**src/rtl/conv1d_pe_datapath.sv**
```systemverilog
// Datapath responder for the 1D-convolution PE sequencer: operand memories, MAC
// accumulator and a valid/ready psum output, driven by a CLEAR/MAC/EMIT/DONE command stream.
module conv1d_pe_datapath #(
  parameter int DATA_W     = 8,
  parameter int ACC_W      = 16,
  parameter int FILTER_LEN = 3,
  parameter int IFMAP_LEN  = 5,
  parameter int ADDR_W     = 8
) (
  input  logic              clk,
  input  logic              rst,
  input  logic              wr_en,
  input  logic              wr_sel,
  input  logic [ADDR_W-1:0] wr_addr,
  input  logic [DATA_W-1:0] wr_data,
  input  logic              cmd_valid,
  output logic              cmd_ready,
  input  logic [1:0]        cmd_op,
  input  logic [ADDR_W-1:0] cmd_faddr,
  input  logic [ADDR_W-1:0] cmd_iaddr,
  output logic              out_valid,
  input  logic              out_ready,
  output logic [ACC_W-1:0]  out_psum,
  output logic [ADDR_W-1:0] out_idx,
  output logic              done,
  output logic              addr_err
);

  localparam logic [1:0] ST_IDLE = 2'd0;
  localparam logic [1:0] ST_EXEC = 2'd1;
  localparam logic [1:0] ST_EMIT = 2'd2;

  localparam logic [1:0] OP_CLEAR = 2'd0;
  localparam logic [1:0] OP_MAC   = 2'd1;
  localparam logic [1:0] OP_EMIT  = 2'd2;
  localparam logic [1:0] OP_DONE  = 2'd3;

  logic [1:0]        state_q, state_d;
  logic [DATA_W-1:0] fmem_q [FILTER_LEN];
  logic [DATA_W-1:0] fmem_d [FILTER_LEN];
  logic [DATA_W-1:0] imem_q [IFMAP_LEN];
  logic [DATA_W-1:0] imem_d [IFMAP_LEN];
  logic [DATA_W-1:0] f_q, f_d, x_q, x_d;
  logic [ACC_W-1:0]  acc_q, acc_d;
  logic [ACC_W-1:0]  out_psum_q, out_psum_d;
  logic [ADDR_W-1:0] out_idx_q, out_idx_d;
  logic              out_valid_q, out_valid_d;
  logic              done_q, done_d;
  logic              addr_err_q, addr_err_d;

  logic                idle_s;
  logic                accept_s;
  logic                wr_ok_s;
  logic                f_hit_s, x_hit_s;
  logic [DATA_W-1:0]   f_rd_s, x_rd_s;
  logic [2*DATA_W-1:0] prod_s;

  assign idle_s    = (state_q == ST_IDLE);
  assign accept_s  = cmd_valid && idle_s;
  assign wr_ok_s   = wr_en && idle_s;
  assign prod_s    = f_q * x_q;

  assign cmd_ready = idle_s;
  assign out_valid = out_valid_q;
  assign out_psum  = out_psum_q;
  assign out_idx   = out_idx_q;
  assign done      = done_q;
  assign addr_err  = addr_err_q;

  // Operand read (out-of-range reads as zero) and load-port memory update
  always_comb begin
    f_rd_s  = '0;
    x_rd_s  = '0;
    f_hit_s = 1'b0;
    x_hit_s = 1'b0;
    for (int i = 0; i < FILTER_LEN; i++) begin
      f_hit_s   = f_hit_s | (cmd_faddr == ADDR_W'(i));
      f_rd_s    = f_rd_s | (fmem_q[i] & {DATA_W{cmd_faddr == ADDR_W'(i)}});
      fmem_d[i] = (wr_ok_s && !wr_sel && (wr_addr == ADDR_W'(i))) ? wr_data : fmem_q[i];
    end
    for (int i = 0; i < IFMAP_LEN; i++) begin
      x_hit_s   = x_hit_s | (cmd_iaddr == ADDR_W'(i));
      x_rd_s    = x_rd_s | (imem_q[i] & {DATA_W{cmd_iaddr == ADDR_W'(i)}});
      imem_d[i] = (wr_ok_s && wr_sel && (wr_addr == ADDR_W'(i))) ? wr_data : imem_q[i];
    end
  end

  // Command decode and IDLE/EXEC/EMIT sequencing
  always_comb begin
    state_d     = state_q;
    f_d         = f_q;
    x_d         = x_q;
    acc_d       = acc_q;
    out_psum_d  = out_psum_q;
    out_idx_d   = out_idx_q;
    out_valid_d = out_valid_q;
    done_d      = 1'b0;
    addr_err_d  = addr_err_q;
    case (state_q)
      ST_IDLE: begin
        if (accept_s) begin
          case (cmd_op)
            OP_CLEAR: acc_d = '0;
            OP_MAC: begin
              // Operands are captured from the pre-write memory contents
              f_d        = f_rd_s;
              x_d        = x_rd_s;
              addr_err_d = addr_err_q | ~f_hit_s | ~x_hit_s;
              state_d    = ST_EXEC;
            end
            OP_EMIT: begin
              out_psum_d  = acc_q;
              out_valid_d = 1'b1;
              state_d     = ST_EMIT;
            end
            OP_DONE: begin
              done_d    = 1'b1;
              out_idx_d = '0;
            end
            default: state_d = ST_IDLE;
          endcase
        end else begin
          state_d = ST_IDLE;
        end
      end
      ST_EXEC: begin
        acc_d   = acc_q + ACC_W'(prod_s);
        state_d = ST_IDLE;
      end
      ST_EMIT: begin
        if (out_ready) begin
          out_valid_d = 1'b0;
          out_idx_d   = out_idx_q + ADDR_W'(1);
          state_d     = ST_IDLE;
        end else begin
          state_d = ST_EMIT;
        end
      end
      default: state_d = ST_IDLE;
    endcase
  end

  // State, datapath and memory registers
  always_ff @(posedge clk or posedge rst) begin
    if (rst) begin
      state_q     <= ST_IDLE;
      f_q         <= '0;
      x_q         <= '0;
      acc_q       <= '0;
      out_psum_q  <= '0;
      out_idx_q   <= '0;
      out_valid_q <= 1'b0;
      done_q      <= 1'b0;
      addr_err_q  <= 1'b0;
      for (int i = 0; i < FILTER_LEN; i++) fmem_q[i] <= '0;
      for (int i = 0; i < IFMAP_LEN; i++) imem_q[i] <= '0;
    end else begin
      state_q     <= state_d;
      f_q         <= f_d;
      x_q         <= x_d;
      acc_q       <= acc_d;
      out_psum_q  <= out_psum_d;
      out_idx_q   <= out_idx_d;
      out_valid_q <= out_valid_d;
      done_q      <= done_d;
      addr_err_q  <= addr_err_d;
      fmem_q      <= fmem_d;
      imem_q      <= imem_d;
    end
  end

endmodule

```
**config.mk**
```make
export PLATFORM = asap7
export DESIGN_NAME = conv1d_pe_datapath
export DESIGN_NICKNAME = d
export VERILOG_FILES = /design/src/rtl/conv1d_pe_datapath.sv
export SDC_FILE = /design/constraint.sdc
export NUM_CORES = 1
export LEC_CHECK = 0
export ABC_AREA = 1
export BUFFER_PORTS_ARGS = -buffer_cell BUFx2_ASAP7_75t_R
export CORE_MARGIN = 3
export CORE_UTILIZATION = 57
export CORNER = BC
export CTS_CLUSTER_SIZE = 20
export DETAILED_ROUTE_END_ITERATION = 12
export PLACE_DENSITY = 0.87
export SLEW_MARGIN = 30
export SYNTH_ARGS = -nofsm -noshare
export SYNTH_HDL_FRONTEND = slang
export SYNTH_SLANG_ARGS = --single-unit
```
**constraint.sdc**
```tcl
# times in ps, capacitances in fF
create_clock -name clk -period 580 [get_ports clk]
set_input_delay 58 -clock clk [delete_from_list [all_inputs] [get_ports clk]]
set_output_delay 58 -clock clk [all_outputs]
set_load 5 [all_outputs]
```
# Word-level counts from Yosys, hierarchy flattened
# Index checks and enable logic that the tools add are counted.
# word_totals
mem_bits_ro,0
output_inout_bits,28
memories,0
regBits,125
latchBits,0
word_cells,108
ramBits,0
# classes
shifts,0
muxes,18
n_lt_le_gt_ge,0
n_reduce_logical,25
n_bitwise,24
eq_ne,21
div_mod_pow,0
add_sub_neg,2
mul,1
# ops
op,count
$and 8x8->8,8
$or 8x8->8,6
$eq 8x2->1 const B,5
$mux 16,2
$pmux 16 s2,1
$eq 8x1->1 const B,3
$logic_not 8->1,3
$mux 8,3
$add 16x16->16,1
$eq 8x3->1 const B,2
$mul 8x8->16,1
$pmux 8 s2,1
$logic_and 1x1->1,12
$reduce_and 3->1,3
$add 8x1->8 const B,1
$ne 2x1->1 const B,4
$or 1x1->1,8
$pmux 2 s2,2
$reduce_and 4->1,2
$eq 2x2->1 const B,3
$mux 1,6
$eq 2x1->1 const B,2
$logic_not 2->1,2
$mux 2,2
other kinds (6),8

# Longest topological paths before layout
# Gate-level depths: netlist (run 1).
# logic_depth
word_depth,7
depth_mapped,18
depth_no_buf,17

# Worst setup path before layout (run 1)
# OpenSTA, ideal clock, no wires.
# synth_path
kind,register to register
startpoint,reg x_q[1]
endpoint,reg acc_q[14]
t_arrival_ps,405.4
n_path_buf,0
path_stages_with_launch,16
setup_ps,15.3
t_required_ps,564.7
setup_slack_ps,159.3
cell_sequence,DFFASRHQNx1 -> INVx1 -> NAND2x1 -> FAx1 -> FAx1 -> INVx1 -> FAx1 -> INVx1 -> FAx1 -> XNOR2x2 -> NOR2x1 -> OA21x2 -> AOI21x1 -> OAI21x1 -> XNOR2x2 -> OAI21x1
# synth_via
elab_chain_len,3
# synth_rtl
element,line,text
"start, declared",43,"logic [DATA_W-1:0] f_q, f_d, x_q, x_d;"
"start signal, assigned",148,x_q <= '0;
"start signal, assigned",160,x_q <= x_d;
$mul 8x8->16,61,assign prod_s = f_q * x_q;
$add 16x16->16,127,acc_d = acc_q + ACC_W'(prod_s);
$pmux 16 s2,99,case (state_q)
"end signal, assigned",149,acc_q <= '0;
"end signal, assigned",161,acc_q <= acc_d;
"end, declared",44,"logic [ACC_W-1:0] acc_q, acc_d;"
# Every way passes these cells.
# A chain may end at the register's enable or synchronous reset.

# Worst setup path in the final report (run 1)
# layout_path
startpoint,reg f_q[5]
endpoint,reg acc_q[14]
# layout_via
elab_chain_len,3
# layout_rtl
element,line,text
"start, declared",43,
"start signal, assigned",147,f_q <= '0;
"start signal, assigned",159,f_q <= f_d;
$mul 8x8->16,61,
$add 16x16->16,127,
$pmux 16 s2,99,
# Every way passes these cells.

==> results of run 1 <==
==> cell type report <==
| class | count | area, um^2 |
|---|---|---|
| Clock buffer | 18 | 3.54 |
| Tie cell | 125 | 5.47 |
| Tap cell | 106 | 3.09 |
| Multi-Input combinational cell | 574 | 64.5 |
| Fill cell | 1017 | 71.6 |
| Clock inverter | 14 | 1.76 |
| Sequential cell | 125 | 47.4 |
| Inverter | 194 | 8.63 |
| Timing Repair Buffer | 68 | 4.97 |
==> stage by stage <==
step / util [%] / hold slack, ps / setup slack [ps] / cell area, um^2
after CTS: 66.1 / 10.7 / 123 / 139
after global routing: 66.1 / 11.4 / 101 / 139
after floorplan: - / 37.9 / 159 / 130
after detailed placement: 63.5 / 39.4 / 131 / 134
after global placement: 63.5 / 39.2 / 142 / 134
final: 66.1 / 13.9 / 121 / 139
==> power breakdown <==
group / leakage, nW / internal [mW] / switching [mW] / total [mW]
clock: 4.39 / 0.187 / 0.156 / 0.344
combinational: 57.4 / 0.868 / 1.06 / 1.93
sequential: 14.2 / 0.323 / 0.0624 / 0.386
==> cells in the mapped netlist, types with 10 or more instances <==
cell type    instances  share of area (%)
FAx1                47                7.7
OR4x1               12               0.98
AND3x1              17                1.2
XOR2x2              31                4.0
DFFASRHQNx1        125                 38
AO21x1              57                4.0
AOI21x1             18                1.7
INVx1              189                6.6
NAND2x1             74                5.2
XNOR2x2             10                1.3
AOI22x1             14                1.6
AND2x2              17                1.2
BUFx2               16               0.94
OA21x2              54                4.4
NOR2x1             133                9.3
OAI21x1             24                2.2
==> flip-flops by register name (all words and copies together), names as in the netlist <==
name / flops
imem_q: 40
fmem_q: 24
acc_q: 16
out_psum: 16
f_q: 8
out_idx: 8
x_q: 8
state_q: 2
addr_err: 1
done: 1
out_valid: 1
==> kinds of logic after synthesis <==
kind of cell,after synthesis
flops,125
other cells,1
compound gates,197
simple gates,282
buf+inv,229
xor+xnor,42
fa+ha+maj,53
==> per-layer routing <==
layer	global-route usage, %	wire length (um)	up-vias
M6	0	0	2
M7	0	0	-
M4	2.47	311	49
M2	15.4	808	4453
M5	1.69	53	2
M1	-	-	3003
M3	13.3	1150	522
==> worst max-delay path by stage <==
stage          cells past startpoint        end  slack (ps)
2_1_floorplan                     15  acc_q[14]         159
3_3_place_gp                      16  acc_q[14]         142
3_5_place_dp                      16  acc_q[11]         131
4_1_cts                           16  acc_q[11]         123
5_1_grt                           16  acc_q[11]         101
6_report                          16  acc_q[14]         121
==> placed cells by master, fill, tap and decap left out, drive strengths merged, types with 3 or more instances in the layout <==
cell type,instances
XOR2,32
AOI22,14
NOR2,138
OA21,54
AND2,18
OAI22,6
AO21,66
AO32,9
AOI21,18
OR2,5
AO22,3
OR4,12
TIEHI,125
FA,47
MAJ,6
AND3,22
INV,206
BUF,86
OAI21,24
XNOR2,10
DFFASRHQN,125
NAND2,81
==> impl_metrics.json, run 1 <==
{
  "irDropWorstVdd_mv": 11.2,
  "fp-row-count": 53,
  "cts_root_buffer": "BUFx4",
  "leakagePower_nw": 76.0,
  "power_density_nw_per_um2": 19100,
  "synthArstFlopShare_pct": 100,
  "cts_buffer_depth": 2,
  "layout-drive-gt1-share_pct": 23.0,
  "yosysWarnings": 1,
  "finalSetupViolCount": 0,
  "synth_simple_gate_area_share_pct": 21.0,
  "fin_cells": 1224,
  "first_pass_iters": 4,
  "rsz0062_at_grt": "no",
  "postCtsSetupRepairBufs": 0,
  "max_cap_viol_count": 0,
  "hold_path_class": "input port to flip-flop",
  "ys_seq_elements": 125,
  "min_from": "out_ready",
  "cp.arrival_ps": 505,
  "outcome": "complete, no violations",
  "detail-route-antenna-nets": 0,
  "die-height_um": 20.8,
  "crit_chain": "INVx1, NAND2x1, FAx1, FAx1, INVx1, FAx1, INVx1, FAx1, NOR2x1, INVx1, NAND2x1, OA21x2, AOI21x1, OAI21x1, XNOR2x2, OAI21x1",
  "startpoint": "f_q[5]",
  "critPathLaunchType": "flip-flop",
  "dp_cells": 1192,
  "finalCritPeriodShare_pct": 79.1,
  "diodes": 0,
  "coreArea_um2": 211,
  "cts_max_level": 4,
  "worstMarginPinSlew_ps": 212,
  "cts_tree": "built",
  "tns_ps": 0,
  "max_stage_delay_ps": 65,
  "insertion_delay_ps": 63,
  "drv_slew": 0,
  "routed_wl_um": 2330,
  "vias": 8031,
  "synth_comb_area_leader": "simple AND/OR/NAND/NOR gates",
  "cts.sinks": 125,
  "holdPathStages": 2,
  "gp_congestion": 0.547,
  "cp_num_buf_inv": 4,
  "grt_pass1_vias": 7638,
  "slew_headroom_pct": 33.8,
  "synth_xor_area_share_pct": 5.42,
  "reg2reg_depth": 16,
  "critical_path.max_fanout": 7,
  "r2r_setup_slack_ps": 121,
  "wl_per_cell_um": 1.90,
  "grt_pass1_wl_um": 3830,
  "grt_use_total_pct": 6.74,
  "synth_fa_ha_area_share_pct": 8.34,
  "drt_iter0_drc": 205,
  "syn_area_per_cell_um2": 0.134,
  "min_to": "out_idx[2]",
  "dieArea_um2": 432,
  "initial_utilization_pct": 59.0,
  "numCtsBuffers": 17,
  "end_kind": "flip-flop",
  "synth_ff_type": "DFFASRHQNx1",
  "clkTransAtPathRegs_ps": 12,
  "fmax_ghz": 2.18,
  "period_minus_slack_ps": 459,
  "hold_viol": 0,
  "ys_types": 42,
  "synthesis.area_um2": 124,
  "avgViaCountPerCell": 6.56,
  "pin_count": 68,
  "path_delay_family": "adder cells",
  "skew_ps": 4.92,
  "grt_max_degree": 76,
  "yosysSeqAreaShare_pct": 38.1,
  "synth_cells": 929,
  "cts_resized": 0,
  "r2r-end": "acc_q[14]",
  "nets": 1192,
  "crit_path_top_delay_cell": "DFFASRHQNx1",
  "route.detailed.drc": 0,
  "dp_hpwl_um": 1850,
  "synth_compound_area_share_pct": 17.0,
  "cp.required_ps": 627,
  "crit_type": "flip-flop to flip-flop",
  "die_x_um": 20.8,
  "p_total_mw": 2.66,
  "area_delta_synth_final_pct": 11.9,
  "io_buffers": 67,
  "hold_buffers": 0,
  "r2r_start": "f_q[5]",
  "gr-total-overflow": 0
}
No activity file was read; power rests on OpenSTA's default activity.
==> inputs of run 2 (changes only) <==
Settings changed: ABC_AREA 1 to 0.
Clock period 580 ps to 427 ps, I/O delays scaled along.
==> run 2 against run 1 <==
Compared with the run above:
- the flow now finishes with violations (negative setup slack)
- core utilization up 4.8 points
- count of clock-buffer cells in the layout up 2
- global-route usage up 0.12 points
- routed wire length up 1.6%
- area after synthesis down 4.7%
- sequential share of layout area down 0.84 points
- non-clock buffer count up 91
- die area down 3.4%
- via count up 2.7%
==> impl_metrics.json, run 2 <==
{
  "path_delay_family": "adder cells",
  "end_kind": "flip-flop",
  "layout-drive-gt1-share_pct": 39.9,
  "dp_hpwl_um": 1770,
  "grt_pass1_vias": 7675,
  "cp.arrival_ps": 486,
  "dieArea_um2": 417,
  "vias": 8248,
  "numCtsBuffers": 17,
  "drt_iter0_drc": 152,
  "rsz0062_at_grt": "yes",
  "yosysWarnings": 1,
  "insertion_delay_ps": 63,
  "gr-total-overflow": 0,
  "setup_slack_ps": -12.7,
  "crit_cells": 16,
  "cp_num_buf_inv": 4,
  "critPathLaunchType": "flip-flop",
  "critical_path.max_fanout": 4,
  "initial_utilization_pct": 58.8,
  "top_register": "imem_q",
  "crit_path_top_delay_cell": "DFFASRHQNx1",
  "cts_max_level": 4,
  "drv_slew": 0,
  "crit_top_cell": "FAx1",
  "io_buffers": 67,
  "synth_ff_type": "DFFASRHQNx1",
  "grt_pass1_wl_um": 3780,
  "cts_root_buffer": "BUFx4",
  "synth_cells": 826,
  "routed_wl_um": 2370,
  "synth_area_leader_cell": "DFFASRHQNx1",
  "synth.most_common_cell": "DFFASRHQNx1",
  "synthArstFlopShare_pct": 100,
  "skew_ps": 4.54,
  "r2r_start": "f_q[5]",
  "hold_path_class": "input port to flip-flop",
  "cts_tree": "built",
  "finalSetupViolCount": 2,
  "netlist.area_leader.share_pct": 40.0,
  "yosysSeqAreaShare_pct": 40.0,
  "area_delta_synth_final_pct": 20.5,
  "tns_ps": -24.7,
  "reg.largest.list": "imem_q x40, fmem_q x24",
  "startpoint": "f_q[5]",
  "fp-row-count": 52,
  "largest_reg_flops": 40,
  "cp-endpoint": "acc_q[14]",
  "r2r_setup_slack_ps": -13,
  "cts_buffer_depth": 2,
  "ys_types": 36,
  "synthesis.area_um2": 119,
  "wl_per_cell_um": 1.97,
  "nets": 1170,
  "finalCritPeriodShare_pct": 103,
  "outcome": "finished, violations left",
  "r2r-end": "acc_q[14]",
  "diodes": 0,
  "gp_congestion": 0.565,
  "hold_ws_ps": 4.46,
  "mostFrequentLayoutCells": "DFFASRHQNx1 (125), TIEHIx1 (125), INVx1 (111), OA21x2 (96), NAND2x1 (90)",
  "final_core_util_pct": 70.9,
  "clkTransAtPathRegs_ps": 13,
  "syn_area_per_cell_um2": 0.144,
  "netlist_top_cells_area": "DFFASRHQNx1 (40%), OA21x2 (8.3%), FAx1 (8.1%), NAND2x1 (6.6%), INVx1 (4.1%)",
  "avgViaCountPerCell": 6.87,
  "max_cap_viol_count": 0,
  "detail-route-antenna-nets": 0,
  "worstMarginPinSlew_ps": 112,
  "fmax_ghz": 2.27,
  "synth_common_cells": "DFFASRHQNx1 (125), INVx1 (112), OA21x2 (96)",
  "max_stage_delay_ps": 49,
  "coreArea_um2": 202,
  "first_pass_iters": 4,
  "die_x_um": 20.4,
  "ys_seq_elements": 125,
  "reg2reg_depth": 16,
  "failed_checks": "negative setup slack",
  "place_ws_ps": -45.9,
  "slew_headroom_pct": 65.1,
  "crit_type": "flip-flop to flip-flop",
  "period_minus_slack_ps": 440,
  "grt_use_total_pct": 6.87,
  "hold_viol": 0,
  "crit_chain": "BUFx3, OR2x2, FAx1, FAx1, BUFx3, XOR2x2, FAx1, INVx1, FAx1, MAJx2, OA221x2, OA31x2, MAJx2, BUFx3, NOR3x1, OR3x1",
  "grt_max_degree": 84,
  "cts.sinks": 125,
  "die-height_um": 20.4,
  "pin_count": 68,
  "route.detailed.drc": 0,
  "cp.required_ps": 474
}
-- run 2: cell count changes in the layout (fill, tap and decap cells not counted), sizes merged, moves of 12 or more --
cell	change
BUF	+93
OAI21	-14
XNOR2	+14
AND3	-18
AOI22	-14
XOR2	-12
INV	-83
OR3	+29
OA211	+21
AO21	-51
NOR2	-84
OR2	+27
OA21	+42
-- run 2: layer usage --
layer / track usage (%) / routed length [um] / share of wire [%] / up-vias
M1: - / - / - / 3005
M2: 14.4 / 770 / 33 / 4636
M3: 14.4 / 1220 / 51 / 554
M4: 2.93 / 319 / 13 / 53
M5: 1.64 / 58 / 2.5 / 0
M6: 0 / 0 / 0 / 0
M7: 0 / 0 / 0 / -
-- run 2: cells by family after synthesis --
logic type | after synthesis | synth area share, %
compound gates | 201 | 19.3
xor+xnor | 44 | 5.95
fa+ha+maj | 59 | 9.42
buf+inv | 158 | 7.39
flops | 125 | 40.0
other cells | 1 | 0.0369
simple gates | 238 | 17.9
-- run 2: final cells by class --
type / instances / area [um^2]
multi-input combinational: 542 / 62.7
sequential: 125 / 47.4
timing repair buffer: 159 / 13.6
clock buffer: 20 / 4.07
tie: 125 / 5.47
inverter: 113 / 4.99
tap: 104 / 3.03
clock inverter: 12 / 1.62
fill: 882 / 58.8
-- run 2: worst min-delay path by stage --
stage	cells past startpoint	to	slack, ps	start
2_1_floorplan	1	out_idx[1]	40	out_idx[1]
3_3_place_gp	1	out_idx[1]	42	out_idx[1]
3_5_place_dp	1	out_idx[1]	42	out_idx[1]
4_1_cts	2	imem_q[2]	3	wr_data[2]
5_1_grt	2	imem_q[2]	2	wr_data[2]
6_report	2	imem_q[12]	4	wr_data[4]
-- run 2: what timing repair did --
item | CTS | global route
hold buffers | 1 | 1
gates cloned | 0 | 0
gates resized for setup | 0 | 7
setup buffers | 21 | 7
endpoints found under the hold margin | 3 | 7
setup endpoints to repair | 9 | 7
pin swaps | 20 | 15
-- run 2: per-stage QoR --
step | cell area, um^2 | cells
after CTS | 141 | 1191
after global routing | 143 | 1200
final | 143 | 1200
after floorplan | 124 | 950
after global placement | 134 | 1137
after detailed placement | 134 | 1137
Power of run 2 is not shown: default switching activity piles up to over one toggle a cycle in this logic, so the estimate is an artifact.
